This run uses the ASAP7 PDK with modified .lib files. The gates' delay, capacitance and power values were changed, so the results differ from those of the original ASAP7. The other PDK files (.lef, .gds, wire RC) are unchanged.

$ cat src/rtl/cpu8_pkg.sv
// Shared constants and types for the 8-bit CPU datapath blocks.
package cpu8_pkg;

  localparam int DATA_W = 8;
  localparam int ADDR_W = 4;

  typedef enum logic [1:0] {
    IDLE        = 2'd0,
    DEBOUNCE_HI = 2'd1,
    WRITE       = 2'd2,
    DEBOUNCE_LO = 2'd3
  } prog_state_t;

endpackage

$ cat src/rtl/button_debounce.sv
// Program-button conditioner: 2-flop synchronizer, press/release debounce
// counter and an FSM that emits exactly one press pulse per physical press.
module button_debounce
  import cpu8_pkg::*;
#(
  parameter int DEBOUNCE_CYCLES = 1_000_000
) (
  input  logic clk,
  input  logic rst_n,
  input  logic en,
  input  logic btn,
  output logic press
);

  // Counter only needs to reach DEBOUNCE_CYCLES-1.
  localparam int CNT_W = (DEBOUNCE_CYCLES > 1) ? $clog2(DEBOUNCE_CYCLES) : 1;
  localparam logic [CNT_W-1:0] CNT_LAST = CNT_W'(DEBOUNCE_CYCLES - 1);

  logic [1:0]       sync_q;
  logic             btn_s;
  prog_state_t      state_q, state_d;
  logic [CNT_W-1:0] cnt_q, cnt_d;

  assign btn_s = sync_q[1];

  // Bring the raw asynchronous button into the clk domain.
  always_ff @(posedge clk) begin
    if (!rst_n) sync_q <= 2'b00;
    else        sync_q <= {sync_q[0], btn};
  end

  // Next-state logic; losing the enable aborts any press in flight.
  always_comb begin
    state_d = state_q;
    cnt_d   = cnt_q;
    if (!en) begin
      state_d = IDLE;
      cnt_d   = '0;
    end else begin
      case (state_q)
        IDLE: begin
          cnt_d = '0;
          if (btn_s) state_d = DEBOUNCE_HI;
        end
        DEBOUNCE_HI: begin
          if (!btn_s) begin
            state_d = IDLE;
            cnt_d   = '0;
          end else if (cnt_q == CNT_LAST) begin
            state_d = WRITE;
            cnt_d   = '0;
          end else begin
            cnt_d = cnt_q + CNT_W'(1);
          end
        end
        WRITE: begin
          state_d = DEBOUNCE_LO;
          cnt_d   = '0;
        end
        DEBOUNCE_LO: begin
          if (btn_s) begin
            cnt_d = '0;
          end else if (cnt_q == CNT_LAST) begin
            state_d = IDLE;
            cnt_d   = '0;
          end else begin
            cnt_d = cnt_q + CNT_W'(1);
          end
        end
        default: begin
          state_d = IDLE;
          cnt_d   = '0;
        end
      endcase
    end
  end

  // State and counter registers.
  always_ff @(posedge clk) begin
    if (!rst_n) begin
      state_q <= IDLE;
      cnt_q   <= '0;
    end else begin
      state_q <= state_d;
      cnt_q   <= cnt_d;
    end
  end

  // Gate with en so a mode switch during WRITE never commits a write.
  assign press = (state_q == WRITE) && en;

endmodule

$ cat src/rtl/ram16_mar.sv
// 16x8 RAM with memory address register for the 8-bit CPU, plus a
// debounced switch/button path for hand-entering programs while halted.
module ram16_mar
  import cpu8_pkg::*;
#(
  parameter int DATA_W          = cpu8_pkg::DATA_W,
  parameter int ADDR_W          = cpu8_pkg::ADDR_W,
  parameter int DEBOUNCE_CYCLES = 1_000_000
) (
  input  logic              clk,
  input  logic              rst_n,
  input  logic              step,
  input  logic [DATA_W-1:0] bus_in,
  input  logic              mar_load,
  input  logic              ram_write,
  input  logic              ram_out,
  input  logic              prog_mode,
  input  logic [ADDR_W-1:0] prog_addr,
  input  logic [DATA_W-1:0] prog_data,
  input  logic              prog_btn,
  output logic [DATA_W-1:0] bus_out,
  output logic              bus_out_valid,
  output logic [ADDR_W-1:0] mar_q,
  output logic [DATA_W-1:0] ram_q,
  output logic              prog_ack
);

  localparam int DEPTH = 2 ** ADDR_W;

  logic [DATA_W-1:0] mem [DEPTH];
  logic              cpu_en;
  logic              prog_we;
  logic              we;
  logic [ADDR_W-1:0] wa;
  logic [DATA_W-1:0] wd;

  assign cpu_en = step && !prog_mode;

  button_debounce #(
    .DEBOUNCE_CYCLES(DEBOUNCE_CYCLES)
  ) u_btn (
    .clk  (clk),
    .rst_n(rst_n),
    .en   (prog_mode),
    .btn  (prog_btn),
    .press(prog_we)
  );

  assign prog_ack = prog_we;

  // Single write port shared by the CPU and the programming switches; the
  // two sources are mutually exclusive through prog_mode.
  assign we = (cpu_en && ram_write) || prog_we;
  assign wa = prog_mode ? prog_addr : mar_q;
  assign wd = prog_mode ? prog_data : bus_in;

  // RAM write port; contents deliberately survive reset.
  always_ff @(posedge clk) begin
    if (we) mem[wa] <= wd;
  end

  // CPU-side registers; all actions use the pre-edge MAR (read-before-write).
  always_ff @(posedge clk) begin
    if (!rst_n) begin
      mar_q         <= '0;
      bus_out       <= '0;
      bus_out_valid <= 1'b0;
    end else if (cpu_en) begin
      if (mar_load) mar_q <= bus_in[ADDR_W-1:0];
      if (ram_out)  bus_out <= mem[mar_q];
      bus_out_valid <= ram_out;
    end
  end

  // Asynchronous read for the LED view.
  assign ram_q = prog_mode ? mem[prog_addr] : mem[mar_q];

endmodule

$ cat config.mk
export PLATFORM = asap7
export DESIGN_NAME = ram16_mar
export DESIGN_NICKNAME = d
export VERILOG_FILES = /design/src/rtl/cpu8_pkg.sv /design/src/rtl/button_debounce.sv /design/src/rtl/ram16_mar.sv
export SDC_FILE = /design/constraint.sdc
export NUM_CORES = 1
export LEC_CHECK = 0
export CAP_MARGIN = 15
export CORE_ASPECT_RATIO = 1.1
export CORE_MARGIN = 1.5
export CORE_UTILIZATION = 35
export CORNER = TC
export DETAILED_ROUTE_END_ITERATION = 8
export DONT_BUFFER_PORTS = 1
export GPL_TIMING_DRIVEN = 0
export PLACE_DENSITY = 0.57
export SYNTH_ARGS = -nofsm -noshare
export SYNTH_HDL_FRONTEND = slang
export SYNTH_HIERARCHICAL = 1
export SYNTH_MINIMUM_KEEP_SIZE = 0
export SYNTH_SLANG_ARGS = --single-unit
export TC_NLDM_LIB_FILES = /design/modified/asap7sc7p5t_AO_RVT_TT_nldm_211120.lib /design/modified/asap7sc7p5t_INVBUF_RVT_TT_nldm_220122.lib /design/modified/asap7sc7p5t_OA_RVT_TT_nldm_211120.lib /design/modified/asap7sc7p5t_SIMPLE_RVT_TT_nldm_211120.lib /design/modified/asap7sc7p5t_SEQ_RVT_TT_nldm_220123.lib
$ cat constraint.sdc
# times in ps, capacitances in fF
create_clock -name clk -period 510 [get_ports clk]
set_input_delay 153 -clock clk [delete_from_list [all_inputs] [get_ports clk]]
set_output_delay 153 -clock clk [all_outputs]
set_load 2 [all_outputs]
$ cat asap7_excerpts/config.mk
# From asap7/config.mk (excerpt)
# The design's config.mk overrides what is set with ?=.
export DONT_USE_CELLS          = *x1p*_ASAP7* *xp*_ASAP7*
export DONT_USE_CELLS          += SDF* ICG*
export IO_PLACER_H             ?= M4
export IO_PLACER_V             ?= M5
export MIN_ROUTING_LAYER       ?= M2
export MIN_CLK_ROUTING_LAYER   ?= M4
export MAX_ROUTING_LAYER       ?= M7
$ cat asap7_excerpts/tech.lef
# From asap7/lef/asap7_tech_1x_201209.lef (excerpt)
LAYER M1
  TYPE ROUTING ;
  DIRECTION VERTICAL ;
  PITCH 0.036 ;
  WIDTH 0.018 ;
END M1
LAYER M2
  TYPE ROUTING ;
  DIRECTION HORIZONTAL ;
  WIDTH 0.018 ;
  PITCH 0.045 0.036 ;
END M2
LAYER M3
  TYPE ROUTING ;
  DIRECTION VERTICAL ;
  PITCH 0.036 ;
  WIDTH 0.018 ;
END M3
LAYER M4
  TYPE ROUTING ;
  DIRECTION HORIZONTAL ;
  PITCH 0.048 ;
  WIDTH 0.024 ;
END M4
LAYER M5
  TYPE ROUTING ;
  DIRECTION VERTICAL ;
  PITCH 0.048 ;
  WIDTH 0.024 ;
END M5
LAYER M6
  TYPE ROUTING ;
  DIRECTION HORIZONTAL ;
  PITCH 0.064 ;
  WIDTH 0.032 ;
END M6
LAYER M7
  TYPE ROUTING ;
  DIRECTION VERTICAL ;
  PITCH 0.064 ;
  WIDTH 0.032 ;
  TYPE ROUTING ;
  DIRECTION VERTICAL ;
END M7
# From asap7/lef/asap7sc7p5t_28_R_1x_220121a.lef (excerpt)
SITE asap7sc7p5t
  CLASS CORE ;
  SIZE 0.054 BY 0.270 ;
END asap7sc7p5t
$ cat asap7_excerpts/setRC.tcl
# From asap7/setRC.tcl (excerpt)
# Resistance in kohm and capacitance in fF, per um of wire. Final timing uses extracted values instead.
set_layer_rc -layer M2 -resistance 4.62311E-02 -capacitance 1.84542E-01
set_layer_rc -layer M3 -resistance 3.63251E-02 -capacitance 1.53955E-01
set_layer_rc -layer M4 -resistance 2.03083E-02 -capacitance 1.89434E-01
set_layer_rc -layer M5 -resistance 1.93005E-02 -capacitance 1.71593E-01
set_layer_rc -layer M6 -resistance 1.18619E-02 -capacitance 1.76146E-01
set_layer_rc -layer M7 -resistance 1.25311E-02 -capacitance 1.47030E-01
set_wire_rc -signal -resistance 3.23151E-02 -capacitance 1.73323E-01
set_wire_rc -clock -resistance 5.13971E-02 -capacitance 1.44549E-01
$ cat asap7_excerpts/modified/cells.lib
/* Modified .lib (not the original ASAP7 values) */
/* An excerpt, not the whole library; the values are the modified ones that the flow read. It holds,
   for a selection of cell families, the type with the most total area after synthesis of the first
   run. It also covers part of the worst setup path after layout of the first run. Some of that
   path's arcs have their delay table, with only the index points near the path's slews and loads.
   Of an arc's conditions, only those that set its delay on the path are kept. The other tables are
   samples, cut to their first index points. All files have the units and conditions of the first.
   Everything else is left out. */
/* /design/modified/asap7sc7p5t_AO_RVT_TT_nldm_211120.lib (modified) */
library (asap7sc7p5t_AO_RVT_TT_nldm_211120) {
  delay_model : table_lookup;
  capacitive_load_unit (1,ff);
  leakage_power_unit : "1pW";
  time_unit : "1ps";
  voltage_unit : "1V";
  nom_voltage : 0.7;
  lu_table_template (delay_template_7x7_x1) {
    variable_1 : input_net_transition;
    variable_2 : total_output_net_capacitance;
  }
  cell (AO21x1_ASAP7_75t_R) {
    area : 0.08748;
    leakage_power () {
      value : 137.106;
    }
    pin (Y) {
      direction : output;
      function : "(A1 * A2) + (B)";
      max_capacitance : 46.08;
      timing () {
        related_pin : "A1";
        timing_sense : positive_unate;
        timing_type : combinational;
        cell_fall (delay_template_7x7_x1) {
          index_1 ("5, 10, 20, 40");
          index_2 ("0.72, 1.44, 2.88");
          values ( \
            "14.9744, 17.2831, 21.2798", \
            "16.0881, 18.3998, 22.404", \
            "18.5647, 20.8675, 24.8741", \
            "22.7389, 25.1201, 29.1811" \
          );
        }
      }
    }
    pin (A1) {
      direction : input;
      capacitance : 0.633868;
    }
    pin (A2) {
      direction : input;
      capacitance : 0.649823;
    }
    pin (B) {
      direction : input;
      capacitance : 0.65064;
    }
  }
}
/* /design/modified/asap7sc7p5t_INVBUF_RVT_TT_nldm_220122.lib (modified) */
library (asap7sc7p5t_INVBUF_RVT_TT_nldm_211120) {
  lu_table_template (delay_template_7x7_x1) {
    variable_1 : input_net_transition;
    variable_2 : total_output_net_capacitance;
  }
  cell (BUFx2_ASAP7_75t_R) {
    area : 0.0729;
    leakage_power () {
      value : 249.66;
    }
    pin (Y) {
      direction : output;
      function : "A";
      max_capacitance : 92.16;
      timing () {
        related_pin : "A";
        timing_sense : positive_unate;
        timing_type : combinational;
        cell_fall (delay_template_7x7_x1) {
          index_1 ("5, 10, 20, 40, 80");
          index_2 ("2.88, 5.76, 11.52, 23.04");
          values ( \
            "14.8472, 18.4785, 25.1565, 38.1527", \
            "16.025, 19.6568, 26.3351, 39.355", \
            "18.5052, 22.0907, 28.8394, 41.8529", \
            "23.0609, 26.7069, 33.4121, 46.3678", \
            "29.3558, 33.1896, 39.9671, 53.0351" \
          );
        }
      }
    }
    pin (A) {
      direction : input;
      capacitance : 0.534279;
    }
  }
  cell (BUFx3_ASAP7_75t_R) {
    area : 0.08748;
    pin (Y) {
      direction : output;
      function : "A";
      max_capacitance : 92.16;
      timing () {
        related_pin : "A";
        timing_sense : positive_unate;
        timing_type : combinational;
        cell_fall (delay_template_7x7_x1) {
          index_1 ("5, 10, 20, 40");
          index_2 ("5.76, 11.52, 23.04, 46.08");
          values ( \
            "15.6115, 20.2, 28.9557, 46.2444", \
            "16.7833, 21.3874, 30.1486, 47.4482", \
            "19.3012, 23.7885, 32.5416, 49.823", \
            "23.7484, 28.3696, 37.0402, 54.2922" \
          );
        }
      }
    }
    pin (A) {
      direction : input;
      capacitance : 0.62959;
    }
  }
  cell (INVx1_ASAP7_75t_R) {
    area : 0.04374;
    leakage_power () {
      value : 81.8541;
    }
    pin (Y) {
      direction : output;
      function : "!A";
      max_capacitance : 46.08;
      timing () {
        related_pin : "A";
        timing_sense : negative_unate;
        timing_type : combinational;
        cell_rise (delay_template_7x7_x1) {
          index_1 ("5, 10, 20");
          index_2 ("0.72, 1.44");
          values ( \
            "4.62779, 6.59364", \
            "5.82857, 7.78265", \
            "7.76744, 10.23" \
          );
        }
      }
    }
    pin (A) {
      direction : input;
      capacitance : 0.855501;
    }
  }
}
/* /design/modified/asap7sc7p5t_OA_RVT_TT_nldm_211120.lib (modified) */
library (asap7sc7p5t_OA_RVT_TT_nldm_211120) {
  lu_table_template (delay_template_7x7_x1) {
    variable_1 : input_net_transition;
    variable_2 : total_output_net_capacitance;
  }
  power_lut_template (power_template_7x7_x1) {
    variable_1 : input_transition_time;
    variable_2 : total_output_net_capacitance;
  }
  cell (OA211x2_ASAP7_75t_R) {
    area : 0.11664;
    leakage_power () {
      value : 301.047;
    }
    pin (Y) {
      direction : output;
      function : "(A1 * B * C) + (A2 * B * C)";
      max_capacitance : 92.16;
      timing () {
        related_pin : "B";
        timing_sense : positive_unate;
        timing_type : combinational;
        when : "(A1 * A2 * C)";
        cell_fall (delay_template_7x7_x1) {
          index_1 ("20, 40, 80");
          index_2 ("1.44, 2.88, 5.76");
          values ( \
            "36.1222, 39.7431, 45.5333", \
            "42.955, 46.528, 52.364", \
            "55.4918, 59.1639, 64.9755" \
          );
        }
      }
      timing () {
        related_pin : "C";
        timing_sense : positive_unate;
        timing_type : combinational;
        when : "(A1 * A2 * B)";
        cell_fall (delay_template_7x7_x1) {
          index_1 ("5, 10, 20");
          index_2 ("2.88, 5.76, 11.52");
          values ( \
            "36.9546, 42.7641, 52.3711", \
            "38.4538, 44.2499, 53.8601", \
            "41.5603, 47.3295, 57.0332" \
          );
        }
      }
      internal_power () {
        related_pin : "C";
        when : "(!A1 * A2 * B)";
        rise_power (power_template_7x7_x1) {
          index_1 ("5, 10, 20");
          index_2 ("1.44, 2.88, 5.76");
          values ( \
            "0.215292, 0.222364, 0.231399", \
            "0.213037, 0.220268, 0.229924", \
            "0.211431, 0.218108, 0.227183" \
          );
        }
      }
    }
    pin (A1) {
      direction : input;
      capacitance : 0.47833;
    }
    pin (A2) {
      direction : input;
      capacitance : 0.50657;
    }
    pin (B) {
      direction : input;
      capacitance : 0.385936;
    }
    pin (C) {
      direction : input;
      capacitance : 0.396365;
    }
  }
}
/* /design/modified/asap7sc7p5t_SIMPLE_RVT_TT_nldm_211120.lib (modified) */
library (asap7sc7p5t_SIMPLE_RVT_TT_nldm_211120) {
  lu_table_template (delay_template_7x7_x1) {
    variable_1 : input_net_transition;
    variable_2 : total_output_net_capacitance;
  }
  power_lut_template (power_template_7x7_x1) {
    variable_1 : input_transition_time;
    variable_2 : total_output_net_capacitance;
  }
  cell (AND3x1_ASAP7_75t_R) {
    area : 0.08748;
    leakage_power () {
      value : 142.072;
    }
    pin (Y) {
      direction : output;
      function : "(A * B * C)";
      max_capacitance : 46.08;
      timing () {
        related_pin : "A";
        timing_sense : positive_unate;
        timing_type : combinational;
        cell_rise (delay_template_7x7_x1) {
          index_1 ("5, 10, 20");
          index_2 ("0.72, 1.44");
          values ( \
            "13.799, 16.1819", \
            "14.6154, 17.0281", \
            "16.421, 18.7644" \
          );
        }
      }
    }
    pin (A) {
      direction : input;
      capacitance : 0.825657;
    }
    pin (B) {
      direction : input;
      capacitance : 0.774221;
    }
    pin (C) {
      direction : input;
      capacitance : 0.773206;
    }
  }
  cell (MAJx2_ASAP7_75t_R) {
    area : 0.13122;
    leakage_power () {
      value : 365.752;
    }
    pin (Y) {
      direction : output;
      function : "(A * B) + (A * C) + (B * C)";
      max_capacitance : 92.16;
      timing () {
        related_pin : "A";
        timing_sense : positive_unate;
        timing_type : combinational;
        cell_rise (delay_template_7x7_x1) {
          index_1 ("5, 10, 20");
          index_2 ("1.44, 2.88");
          values ( \
            "10.9032, 12.838", \
            "11.6455, 13.5763", \
            "13.2729, 15.1963" \
          );
        }
      }
    }
    pin (A) {
      direction : input;
      capacitance : 0.561761;
    }
    pin (B) {
      direction : input;
      capacitance : 1.06005;
    }
    pin (C) {
      direction : input;
      capacitance : 0.901469;
    }
  }
  cell (NAND2x1_ASAP7_75t_R) {
    area : 0.08748;
    leakage_power () {
      value : 213.491;
    }
    pin (Y) {
      direction : output;
      function : "(!A) + (!B)";
      max_capacitance : 46.08;
      timing () {
        related_pin : "A";
        timing_sense : negative_unate;
        timing_type : combinational;
        cell_rise (delay_template_7x7_x1) {
          index_1 ("5, 10");
          index_2 ("0.72, 1.44, 2.88");
          values ( \
            "5.70741, 7.33772, 10.5175", \
            "6.65088, 8.3347, 11.5039" \
          );
        }
      }
      internal_power () {
        related_pin : "B";
        rise_power (power_template_7x7_x1) {
          index_1 ("5, 10, 20");
          index_2 ("0.72, 1.44");
          values ( \
            "0.236552, 0.245962", \
            "0.227246, 0.234618", \
            "0.21804, 0.223649" \
          );
        }
      }
    }
    pin (A) {
      direction : input;
      capacitance : 1.30704;
    }
    pin (B) {
      direction : input;
      capacitance : 1.30724;
    }
  }
  cell (NOR2x1_ASAP7_75t_R) {
    area : 0.08748;
    leakage_power () {
      value : 132.942;
    }
    pin (Y) {
      direction : output;
      function : "(!A * !B)";
      max_capacitance : 46.08;
      timing () {
        related_pin : "A";
        timing_sense : negative_unate;
        timing_type : combinational;
        cell_rise (delay_template_7x7_x1) {
          index_1 ("5, 10");
          index_2 ("0.72, 1.44, 2.88");
          values ( \
            "4.84299, 6.30702, 9.19117", \
            "5.62759, 7.10318, 10.0023" \
          );
        }
      }
    }
    pin (A) {
      direction : input;
      capacitance : 1.27173;
    }
    pin (B) {
      direction : input;
      capacitance : 1.29182;
    }
  }
  cell (OR3x1_ASAP7_75t_R) {
    area : 0.08748;
    leakage_power () {
      value : 165.961;
    }
    pin (Y) {
      direction : output;
      function : "(A) + (B) + (C)";
      max_capacitance : 46.08;
      timing () {
        related_pin : "B";
        timing_sense : positive_unate;
        timing_type : combinational;
        cell_fall (delay_template_7x7_x1) {
          index_1 ("10, 20");
          index_2 ("0.72, 1.44, 2.88");
          values ( \
            "23.9993, 27.0112, 31.999", \
            "26.0115, 29.0247, 34.0096" \
          );
        }
      }
    }
    pin (A) {
      direction : input;
      capacitance : 0.65066;
    }
    pin (B) {
      direction : input;
      capacitance : 0.608368;
    }
    pin (C) {
      direction : input;
      capacitance : 0.608683;
    }
  }
  cell (XOR2x2_ASAP7_75t_R) {
    area : 0.16038;
    leakage_power () {
      value : 330.227;
    }
    pin (Y) {
      direction : output;
      function : "(A * !B) + (!A * B)";
      max_capacitance : 92.16;
      timing () {
        related_pin : "A";
        timing_sense : positive_unate;
        timing_type : combinational;
        when : "!B";
        cell_rise (delay_template_7x7_x1) {
          index_1 ("5, 10, 20");
          index_2 ("1.44, 2.88, 5.76");
          values ( \
            "14.1104, 16.5034, 20.6047", \
            "14.8493, 17.2407, 21.3419", \
            "16.2194, 18.5997, 22.6866" \
          );
        }
      }
    }
    pin (A) {
      direction : input;
      capacitance : 1.2155;
    }
    pin (B) {
      direction : input;
      capacitance : 1.28308;
    }
  }
}
/* /design/modified/asap7sc7p5t_SEQ_RVT_TT_nldm_220123.lib (modified) */
library (asap7sc7p5t_SEQ_RVT_TT_nldm_220123) {
  lu_table_template (delay_template_7x7) {
    variable_1 : input_net_transition;
    variable_2 : total_output_net_capacitance;
  }
  power_lut_template (passive_power_template_7x1) {
    variable_1 : input_transition_time;
  }
  cell (DFFHQNx1_ASAP7_75t_R) {
    area : 0.2916;
    leakage_power () {
      value : 351.498;
    }
    pin (QN) {
      direction : output;
      function : "IQN";
      max_capacitance : 46.08;
      timing () {
        related_pin : "CLK";
        timing_sense : non_unate;
        timing_type : rising_edge;
        cell_rise (delay_template_7x7) {
          index_1 ("5, 10, 20");
          index_2 ("0.72, 1.44, 2.88");
          values ( \
            "28.1314, 31.0551, 35.8169", \
            "29.1668, 32.0938, 36.8567", \
            "31.1218, 34.0496, 38.812" \
          );
        }
      }
    }
    pin (CLK) {
      direction : input;
      capacitance : 0.550694;
      internal_power () {
        when : "(!D * !QN)";
        fall_power (passive_power_template_7x1) {
          index_1 ("5, 10");
          values ( \
            "0.504977, 0.501956" \
          );
        }
      }
    }
    pin (D) {
      direction : input;
      capacitance : 0.648234;
    }
    ff (IQN,IQNN) {
      clocked_on : "CLK";
      next_state : "!D";
    }
  }
}
# results with the modified .lib
---- Word level (Yosys, flattened, before mapping) ----
Memories as Yosys holds them, arrays and structs flattened. A register that Yosys moved wholly into a read port is not among the register bits.
Cells that the tools add are included.
storage, ports and cells
  logic and storage cells ................. 44
  memory bits (read-only) ................. 0
  output and inout port bits .............. 22
  memories kept ........................... 1
  memory bits (writable) .................. 128
  latch bits .............................. 0
  register bits ........................... 37
  input port bits ......................... 28
cells by class
  muxes and demuxes ....................... 17
  div/mod/pow operators ................... 0
  bitwise operators ....................... 0
  shifts and indexed selects .............. 0
  equal/unequal tests ..................... 8
  reduce and logical (&&, ||, !) cells .... 11
  add/subtract/negate cells ............... 1
  $mul .................................... 0
  order comparisons ....................... 0
memories
  name  words  width  read ports  clocked after Yosys merged registers in  wr ports  RTL line         RTL
  mem   16     8      2           1                                        1         ram16_mar.sv:30  logic [DATA_W-1:0] mem [DEPTH];
operators by type and width
  cell                   number
  $mux 20                3
  $pmux 20 s3            1
  $add 20x1->20 const B  1
  $eq 20x20->1 const B   1
  $mux 8                 2
  $mux 4                 3
  $mux 2                 5
  $pmux 2 s4             1
  $reduce_and 2->1       3
  $eq 2x2->1 const B     2
  $ne 2x1->1 const B     2
  $reduce_and 4->1       1
  $logic_and 1x1->1      3
  $ne 3x3->1 const B     1
  $eq 2x1->1 const B     1
  $logic_not 2->1        1
  $mux 1                 2
  $ne 2x2->1 const B     1
  $reduce_or 2->1        1
  $logic_not 1->1        1
  $logic_or 1x1->1       1

---- Longest topological paths before layout ----
Gate-level depths: netlist of the first run.
  word-level depth ........................ 6
  gate-level depth with buffers ........... 10
  mapped depth without buffers ............ 7

---- Cells and area by module ----
The synthesis of the first run kept the hierarchy.
by module, submodules not included
  module           area an instance (µm²)  instances  cells each
  ram16_mar        124.659                 1          1056
  button_debounce  15.469                  1          113

---- Worst setup path before layout of the first run ----
No wires, ideal clock.
  path kind ............................... input port to output port
  from .................................... input prog_addr[0]
  to ...................................... output ram_q[1]
  cell stages on the path ................. 8
  arrival time ............................ 315.8 ps
  required time ........................... 357.0 ps
  setup slack ............................. 41.2 ps
  path through ............................ BUFx3 BUFx4f BUFx4f NAND2x1 OA211x2 OR3x1 AO21x1 OA211x2
between the ends
  word-level cells in the longest chain between the ends .. 2
RTL lines
  what                RTL line         RTL
  start: declaration  ram16_mar.sv:18  input logic [ADDR_W-1:0] prog_addr,
  $mem_v2 16x8        --
  $mux 8              ram16_mar.sv:76  assign ram_q = prog_mode ? mem[prog_addr] : mem[mar_q];
  end: declaration    ram16_mar.sv:24  output logic [DATA_W-1:0] ram_q,
Every way passes these cells.

---- Worst setup path after layout of the first run ----
  from .................................... input prog_addr[1]
  to ...................................... output ram_q[3]
The elaborated chain is that of the path after synthesis.

---- The excerpt's cells in the synthesized netlist of the first run ----
instances and area
  library cell      number  area (µm²)
  DFFHQNx1          169     49.280
  NAND2x1           268     23.445
  OA211x2           154     17.963
  INVx1             137     5.992
  OR3x1             56      4.899
  AO21x1            54      4.724
  BUFx2             53      3.864
  AND3x1            26      2.274
  BUFx3             23      2.012
  NOR2x1            12      1.050
  XOR2x2            4       0.642
  MAJx2             1       0.131
  other types (22)  212     23.853
  all cells         1169    140.128

---- Slew, load and delay along the final worst setup path of the first run ----
Loads are pin plus wire capacitance. Wire resistance can move a delay away from a plain table lookup.
start of the path
  path kind ............................... input port to output port
  input arrival ........................... 153.0 ps
arcs
  library cell  arc    edge in and out  input wire delay (ps)  input slew (ps)  load capacitance (fF)  cell delay (ps)
  BUFx2         A->Y   fall->fall       0.0                    0.1              4.81                   15.6
  BUFx3         A->Y   fall->fall       1.0                    15.7             12.75                  22.0
  BUFx2         A->Y   fall->fall       1.7                    25.9             8.28                   25.2
  OA211x2       B->Y   fall->fall       2.9                    26.0             1.15                   37.4
  OR3x1         B->Y   fall->fall       0.2                    12.9             0.87                   25.2
  AO21x1        A1->Y  fall->fall       0.1                    11.7             1.90                   19.9
  OA211x2       C->Y   fall->fall       0.4                    14.1             3.48                   40.5
at the end point
  arrival time ............................ 346.6 ps
  required time ........................... 357.0 ps
  setup slack ............................. 10.4 ps

# results with the modified .lib
==> results of run 1 <==
worst paths after layout:
check                    endpoint
setup / recovery         ram_q[3]
hold / removal    u_btn/sync_q[1]
setup reg to reg        mem[6][5]
hold reg to reg   u_btn/sync_q[1]
flip-flops by register name, indices dropped and copies added, names as in the netlist, named ones only:
register and count:
mar_q 4, u_btn/cnt_q 20, bus_out_valid 1, u_btn/sync_q 2, mem 128, bus_out 8
u_btn/state_q 2
area by class of cell:
cell class	count	area share
tap	154	0.0299
clock inverter	12	0.0109
sequential	169	0.328
multi-input combinational	779	0.515
buffer	83	0.0486
inverter	138	0.0402
clock buffer	20	0.0274
metal layers:
layer,up-vias,part of all wire,global-route usage
M6,0,0.00073,0
M2,6111,0.38,0.205
M5,6,0.037,0.0262
M1,4006,-,-
M3,687,0.50,0.190
M7,-,0,0
M4,105,0.084,0.0255
synthesized netlist by cell type (2+ instances only):
cell type,instances
BUFx2,53
NAND2x1,268
OA21x2,130
AND4x1,2
OR3x1,56
OA211x2,154
OA33x2,8
BUFx3,23
AND3x1,26
INVx1,137
AO211x2,6
NAND3x1,4
XOR2x2,4
BUFx12f,4
OAI21x1,5
OR5x1,3
NOR2x1,12
OR2x2,5
DFFHQNx1,169
BUFx4f,2
AO21x1,54
AOI21x1,11
OR4x2,2
OR4x1,3
AND2x2,19
kinds of logic (layout without fill, tap and decap cells):
family                   count (synthesis)  after routing  share of synthesized area
XOR/XNOR                                 5              5                    0.00572
flip-flops                             169            169                      0.352
AND/OR/NAND/NOR                        403            403                      0.256
AO/OA/AOI/OAI                          370            370                      0.291
adder cells (fa/ha/maj)                  1              1                   0.000936
buffers and inverters                  221            253                     0.0953
power by group through the flow:
stage | registers [mW] | clock network, mW | logic (mW)
floorplan | 0.478 | 0 | 0.267
global placement | 0.486 | 0 | 0.307
global route | 0.478 | 0.407 | 0.323
finish | 0.476 | 0.394 | 0.312
detailed placement | 0.485 | 0 | 0.308
CTS | 0.476 | 0.395 | 0.310
worst max-delay path, delay by kind of cell:
kind            cells  cell delay (ps)
compound gates      3               98
simple gates        1               25
buf+inv             3               63
cells in the final DEF, fill, tap and decap left out, drive strengths merged, types with 19 or more instances in the layout:
cell / netlist / layout
OA21: 130 / 130
OR3: 56 / 56
AO21: 54 / 54
NAND2: 268 / 268
AND2: 19 / 19
BUF: 83 / 103
DFFHQN: 169 / 169
INV: 138 / 148
AND3: 27 / 27
OA211: 154 / 154
==> flow_metrics.tcl, run 1 <==
set metrics [dict create \
    rsz0062_at_grt "false" \
    finalNetCount 1216 \
    synth_warnings 33 \
    vias 10915 \
    syn_area_sq_um 140 \
    wl_m2_microns 1560 \
    async_flop_share 0 \
    reg2reg_from "u_btn/state_q[1]" \
    diodes 0 \
    fp.coreArea_sq_um 396 \
    start_kind "input port" \
    postLayoutCellArea_sq_um 150 \
    overflow 0 \
    port_buffers 0 \
    clkSinkCount 169 \
    drtIter0Drc 285 \
    h-tree-depth 4 \
    holdWs_ps 38.3 \
    route.m4.wl_microns 347 \
    grt_pass1_wl_microns 5810 \
    p_total_mw 1.18 \
    synth-seq-area-share 0.352 \
    finalHoldViolations 0 \
    pwr-share-seq 0.402 \
    skew_ps 6.16 \
    arrival_ps 347 \
    crit_required_ps 357 \
    p_comb_frac 0.264 \
    critical_path_peak_fanout 10 \
    period_share 0.980 \
    finalMaxSlewViolations 0 \
    hp-start "u_btn/sync_q[0]" \
    min_path_type "flop to flop" \
    slowest_stage "OA211x2" \
    clock_path_buffers 2 \
    io_pins 50 \
    area_growth_pct 7.31 \
    grt_pass1_vias 9329 \
    drc_errors 0 \
    dominantRegCellSynth "DFFHQNx1" \
    worst_slack_ps 10.4 \
    multi_input_area_sq_um 77.5 \
    max_freq_ghz 2.00 \
    yosys_register_bits 169 \
    crit_path_end_kind "primary output" \
    maxCapViolations 0 \
    rr_worst_depth 10 \
    tightest_slew_ps 105 \
    numCtsBuffers 17 \
    routedWlPerCell_microns 3.04 \
    report.final.setup_viol 0 \
    ir_drop_uv 3410 \
    synthDistinctLibCells 34 \
    die-width_microns 22.1 \
    final_util 0.379 \
    switching_share 0.330 \
    intPower_uw 792 \
    die-area_sq_um 530 \
    fin_crit_ps 500 \
    synth_fp_nets 1197 \
    cts_tree "done" \
    cts_resized 0 \
    dp_hpwl_microns 3030 \
    synthTopCellsByArea "DFFHQNx1, NAND2x1, OA211x2" \
    post_dp_cell_area_sq_um 145 \
    post-place-ws_ps 14.4 \
    globalplace.congestion 0.615 \
    drive_gt1_frac 0.374 \
    cp_slowest_stage_delay_ps 40 \
    cts_setup_buffers 0 \
    cts.clk_slew.worst_paths_ps 13 \
    p_leak_nw 247 \
    p_clk_frac 0.333 \
    critical_path.startpoint "prog_addr[1]" \
    register_area_sq_um 49.3 \
    firstDrtPassIters 4 \
    rrSetupSlack_ps 256 \
    netlist_instances 1169 \
    path_cells "BUFx2, BUFx3, BUFx2, OA211x2, OR3x1, AO21x1, OA211x2" \
    hold_path_depth 2 \
    wl_microns 4120 \
    hold_buffers 0 \
    fin_tns_setup_ps 0 \
    fill_cells 1958 \
    clk_root_buffer_cell "BUFx4" \
    outcome "finished clean" \
    p_sw_uw 390 \
    slew_headroom 0.671 \
    avgViaCountPerCell 8.06 \
    yosysTopAreaCell "DFFHQNx1" \
    grt_usage 0.0919 \
    rows 77 \
    crit_type "input port to primary output" \
    antenna_left 0 \
    syn_area_per_cell_sq_um 0.120 \
    powerDensity_mw_per_mm2 7860 \
    dp.cells 1323 \
    die_height_microns 24.0 \
    final_cells 1355 \
    synth_top_area_frac 0.352 \
    start_util 0.354 \
    grt_max_degree 18 \
    clk_latency_ps 61 \
    dr_wl_m3_microns 2060 \
]
No activity file was read; power rests on OpenSTA's default activity.
==> run 2: changes to the inputs <==
--- a/config.mk
+++ b/config.mk
@@ -13,7 +13,7 @@
 export DETAILED_ROUTE_END_ITERATION = 8
 export DONT_BUFFER_PORTS = 1
 export GPL_TIMING_DRIVEN = 0
-export PLACE_DENSITY = 0.57
+export PLACE_DENSITY = 0.59
 export SYNTH_ARGS = -nofsm -noshare
 export SYNTH_HDL_FRONTEND = slang
 export SYNTH_HIERARCHICAL = 1
==> constraint.sdc (replaced) <==
# times in ps, capacitances in fF
create_clock -name clk -period 420 [get_ports clk]
set_input_delay 126 -clock clk [delete_from_list [all_inputs] [get_ports clk]]
set_output_delay 126 -clock clk [all_outputs]
set_load 2 [all_outputs]
# results with the modified .lib
==> run 2 against run 1 <==
Combinational power rose by 27%. Via count rose by 1.4%. Routed wire length fell by 1.5%. Register-to-register slack got worse by 91 ps. Hold slack got worse by 0.070 ps. Highest routed layer unchanged.
==> flow_metrics.tcl, run 2 (synthesis results as in run 1) <==
set metrics [dict create \
    die-width_microns 22.1 \
    finalHoldViolations 0 \
    rsz0062_at_grt "true" \
    max_freq_ghz 2.39 \
    drtIter0Drc 258 \
    p_leak_nw 258 \
    wl_microns 4060 \
    die-area_sq_um 530 \
    rr_worst_depth 10 \
    report.final.setup_viol 0 \
    final_util 0.390 \
    finalNetCount 1229 \
    skew_ps 5.59 \
    die_height_microns 24.0 \
    period_share 0.997 \
    grt_pass1_wl_microns 5730 \
    reg2reg_from "u_btn/state_q[1]" \
    rows 77 \
    hp-start "u_btn/sync_q[0]" \
    rrSetupSlack_ps 165 \
    drc_errors 0 \
    crit_required_ps 294 \
    io_pins 50 \
    ir_drop_uv 2820 \
    min_path_type "flop to flop" \
    dp_hpwl_microns 2980 \
    crit_path_end_kind "primary output" \
    powerDensity_mw_per_mm2 9370 \
    start_util 0.354 \
    start_kind "input port" \
    area_growth_pct 10.2 \
    fp.coreArea_sq_um 396 \
    port_buffers 0 \
    hold_path_depth 2 \
    fin_crit_ps 419 \
    grt_pass1_vias 9417 \
    numCtsBuffers 17 \
    clkSinkCount 169 \
    top_regs "mem: 128 flops, u_btn/cnt_q: 20 flops, bus_out: 8 flops" \
    antenna_left 0 \
    grt_max_degree 20 \
    routedWlPerCell_microns 2.97 \
    tightest_slew_ps 101 \
    finalMaxSlewViolations 0 \
    crit_type "input port to primary output" \
    hold_buffers 0 \
    diodes 0 \
    cts.clk_slew.worst_paths_ps 14 \
    r2r_end "mem[6][6]" \
    avgViaCountPerCell 8.09 \
    clk_latency_ps 60 \
    holdPathEnd "u_btn/sync_q[1]" \
    outcome "finished clean" \
    final_cell_mix "NAND2x1, DFFHQNx1, OA211x2, INVx1, OA21x2" \
    firstDrtPassIters 4 \
    vias 11065 \
    slew_headroom 0.684 \
    regMostFlops "mem" \
    critical_path_peak_fanout 10 \
    grt_usage 0.0896 \
    clk_root_buffer_cell "BUFx4" \
    h-tree-depth 4 \
    final_cells 1368 \
    largest_register_ffs 128 \
    globalplace.congestion 0.621 \
    drive_gt1_frac 0.382 \
    overflow 0 \
    fill_cells 1972 \
    cts_tree "done" \
    post-place-ws_ps -21.2 \
    dp.cells 1323 \
    clock_path_buffers 2 \
    p_total_mw 1.45 \
    arrival_ps 293 \
    worst_slack_ps 1.41 \
    maxCapViolations 0 \
    mostFrequentLayoutCell "NAND2x1" \
]
[run 2: cell types whose count changed in the layout (fill, tap and decap cells not counted), sizes merged]
| cell | delta |
|---|---|
| BUF | +11 |
| CKINVDC | +2 |
[run 2: stage by stage]
step,TNS [ps],instance area (sq um),hold slack [ps]
after floorplan,0,140,36.9
after global placement,-143,145,38.8
after detailed placement,-149,145,37.3
after CTS,0,152,37.2
after global routing,-0.303,154,39.1
final,0,154,38.2
[run 2: what timing repair did]
action / in CTS / in global routing
endpoints found under the hold margin: 0 / 0
gates cloned: 0 / 3
setup buffers: 4 / 7
pin swaps: 6 / 24
endpoints found under the setup margin: 8 / 8
resized for setup: 30 / 35
[run 2: critical path: stages]
cell and delay, ps:
BUFx12f 10, BUFx12f 15, BUFx6f 14, OA211x2 29, OR3x1 26, AO21x1 21, OA211x2 42
[run 2: layer usage]
layer,GRT usage,wire (microns)
M2,0.202,1510
M3,0.185,2030
M4,0.0223,368
M5,0.0258,147
M6,0,1
M7,0,0
[run 2: worst max-delay path by stage]
stage / start / to / slack, ps
after global routing: prog_addr[0] / ram_q[0] / -0.3
after CTS: flop / ram_q[3] / 1
after detailed placement: prog_addr[1] / ram_q[3] / -21
final: prog_addr[0] / ram_q[0] / 1
after floorplan: prog_addr[0] / ram_q[1] / 5
after global placement: prog_addr[1] / ram_q[4] / -20
[run 2: cell type report]
cell class | count | area (sq um) | area share
Tap cell | 154 | 4.49 | 0.0291
Sequential cell | 169 | 49.3 | 0.319
Buffer | 82 | 9.26 | 0.0600
Multi-Input combinational cell | 779 | 77.5 | 0.502
Timing Repair Buffer | 14 | 1.81 | 0.0117
Inverter | 138 | 6.08 | 0.0394
Clock inverter | 14 | 2.27 | 0.0147
Clock buffer | 18 | 3.69 | 0.0239
[run 2: power by group]
group          leakage [nW]  switching, mW  internal [mW]
Combinational           187          0.170          0.226
Clock                  13.1          0.253          0.220
Sequential             57.1         0.0663          0.511
==> run 3: changes to the inputs <==
--- a/config.mk
+++ b/config.mk
@@ -6,7 +6,6 @@
 export NUM_CORES = 1
 export LEC_CHECK = 0
 export CAP_MARGIN = 15
-export CORE_ASPECT_RATIO = 1.1
 export CORE_MARGIN = 1.5
 export CORE_UTILIZATION = 35
 export CORNER = TC
# results with the modified .lib
==> run 3 against run 2 <==
Clock skew is 0.080 ps lower. Via count shrank 0.53%. Sequential share of layout area up 0.33 points. First-iteration DRC count is 9.7% higher. Routed wire length hardly changed. Largest cell class unchanged.
==> flow_metrics.tcl, run 3 (synthesis results as in run 1) <==
set metrics [dict create \
    firstDrtPassIters 4 \
    io_pins 50 \
    pwr-share-seq 0.411 \
    p_leak_nw 258 \
    h-tree-depth 4 \
    diodes 0 \
    hp-start "u_btn/sync_q[0]" \
    clk_root_buffer_cell "BUFx4" \
    rr_worst_depth 10 \
    drtIter0Drc 283 \
    outcome "finished clean" \
    cp_slowest_stage_delay_ps 41 \
    path_cells "BUFx12f, BUFx12f, BUFx4f, OA211x2, OR3x1, AO21x1, OA211x2" \
    rrSetupSlack_ps 163 \
    fp.coreArea_sq_um 394 \
    clkSinkCount 169 \
    avgViaCountPerCell 8.07 \
    max_freq_ghz 2.38 \
    largest_register_ffs 128 \
    finalHoldViolations 0 \
    holdPathEnd "u_btn/sync_q[1]" \
    grt_pass1_wl_microns 5700 \
    crit_path_end_kind "primary output" \
    start_util 0.356 \
    globalplace.congestion 0.617 \
    cts.clk_slew.worst_paths_ps 14 \
    die-area_sq_um 529 \
    critical_path_peak_fanout 10 \
    start_kind "input port" \
    fin_crit_ps 420 \
    holdWs_ps 37.0 \
    maxCapViolations 0 \
    mostFrequentLayoutCell "NAND2x1" \
    intPower_uw 941 \
    drc_errors 0 \
    multi_input_area_sq_um 77.5 \
    min_path_type "flop to flop" \
    p_comb_frac 0.282 \
    final_cell_mix "NAND2x1, DFFHQNx1, OA211x2, INVx1, OA21x2" \
    r2r_end "mem[4][6]" \
    area_growth_pct 9.08 \
    regMostFlops "mem" \
    crit_required_ps 294 \
    grt_usage 0.0894 \
    arrival_ps 294 \
    ir_drop_uv 3110 \
    vias 11006 \
    reg2reg_from "u_btn/state_q[1]" \
    slowest_stage "OA211x2" \
    clk_latency_ps 61 \
    numCtsBuffers 17 \
    report.final.setup_viol 0 \
    rows 73 \
    top_regs "mem: 128 flops, u_btn/cnt_q: 20 flops, bus_out: 8 flops" \
    fill_cells 1924 \
    switching_share 0.330 \
    port_buffers 0 \
    wl_microns 4060 \
    die_height_microns 23.0 \
    die-width_microns 23.0 \
    routedWlPerCell_microns 2.98 \
    crit_type "input port to primary output" \
    finalNetCount 1233 \
    hold_path_depth 2 \
    antenna_left 0 \
    post_dp_cell_area_sq_um 144 \
    slew_headroom 0.697 \
    p_sw_uw 463 \
    p_clk_frac 0.307 \
    drive_gt1_frac 0.384 \
    skew_ps 5.51 \
    rsz0062_at_grt "true" \
    overflow 0 \
    tightest_slew_ps 97.0 \
    dp_hpwl_microns 2930 \
    grt_max_degree 17 \
    finalMaxSlewViolations 0 \
    powerDensity_mw_per_mm2 9190 \
    cts_tree "done" \
    grt_pass1_vias 9284 \
    clock_path_buffers 2 \
    postLayoutCellArea_sq_um 153 \
    period_share 0.999 \
    hold_buffers 0 \
    register_area_sq_um 49.3 \
]
[run 3: cell count changes in the layout (fill, tap and decap cells not counted), sizes merged]
| cell | change |
|---|---|
| BUF | +4 |
| INV | +4 |
| CKINVDC | -4 |
[run 3: routing by layer]
| metal | up-vias | global-route usage | routed length [microns] |
|---|---|---|---|
| M1 | 4040 | - | - |
| M2 | 6130 | 0.202 | 1530 |
| M3 | 740 | 0.181 | 1980 |
| M4 | 94 | 0.0329 | 448 |
| M5 | 2 | 0.0188 | 101 |
| M6 | 0 | 0 | 0 |
| M7 | - | 0 | 0 |
[run 3: area by class of cell]
type | instances | area share
multi-input combinational | 779 | 0.507
sequential | 169 | 0.322
buffer | 82 | 0.0593
inverter | 138 | 0.0397
tap | 146 | 0.0279
clock buffer | 18 | 0.0227
timing repair buffer | 18 | 0.0130
clock inverter | 14 | 0.00801
[run 3: metrics by stage]
| stage | setup WS [ps] | util | instances | power [mW] | setup TNS [ps] |
|---|---|---|---|---|---|
| after global routing | -2.25 | 0.388 | 1364 | 1.44 | -5.52 |
| after detailed placement | -22.7 | 0.367 | 1315 | 0.959 | -154 |
| final | 0.318 | 0.388 | 1364 | 1.41 | 0 |
| after floorplan | 5.17 | - | 1169 | 0.905 | 0 |
| after CTS | 0.152 | 0.382 | 1351 | 1.39 | 0 |
| after global placement | -23.2 | 0.367 | 1315 | 0.958 | -157 |
[run 3: how the worst max path moves through the flow]
stage | startpoint | end | slack [ps] | cells past startpoint
after floorplan | prog_addr[0] | ram_q[1] | 5 | 8
after global placement | prog_addr[1] | ram_q[4] | -23 | 7
after detailed placement | prog_addr[1] | ram_q[4] | -23 | 7
after CTS | prog_addr[1] | ram_q[3] | 0.2 | 7
after global routing | flop | ram_q[4] | -2 | 7
final | prog_addr[0] | ram_q[4] | 0.3 | 7
[run 3: worst max-delay path: cells and delay by family]
| kind | cells | cell delay, ps |
|---|---|---|
| AND/OR/NAND/NOR | 1 | 25 |
| buffers and inverters | 3 | 42 |
| AO/OA/AOI/OAI | 3 | 93 |
[run 3: timing repair]
item                                    4_1_cts  5_1_grt
setup buffers                                 4       10
gates resized for setup                      36       35
pin swaps                                    11       22
cloned                                        0        4
endpoints found under the setup margin        8        8
[run 3: power groups by stage]
stage | combinational, mW | clock, mW | sequential, mW
global placement | 0.370 | 0 | 0.588
floorplan | 0.324 | 0 | 0.580
CTS | 0.378 | 0.433 | 0.577
detailed placement | 0.372 | 0 | 0.587
global route | 0.410 | 0.446 | 0.581
finish | 0.397 | 0.431 | 0.577
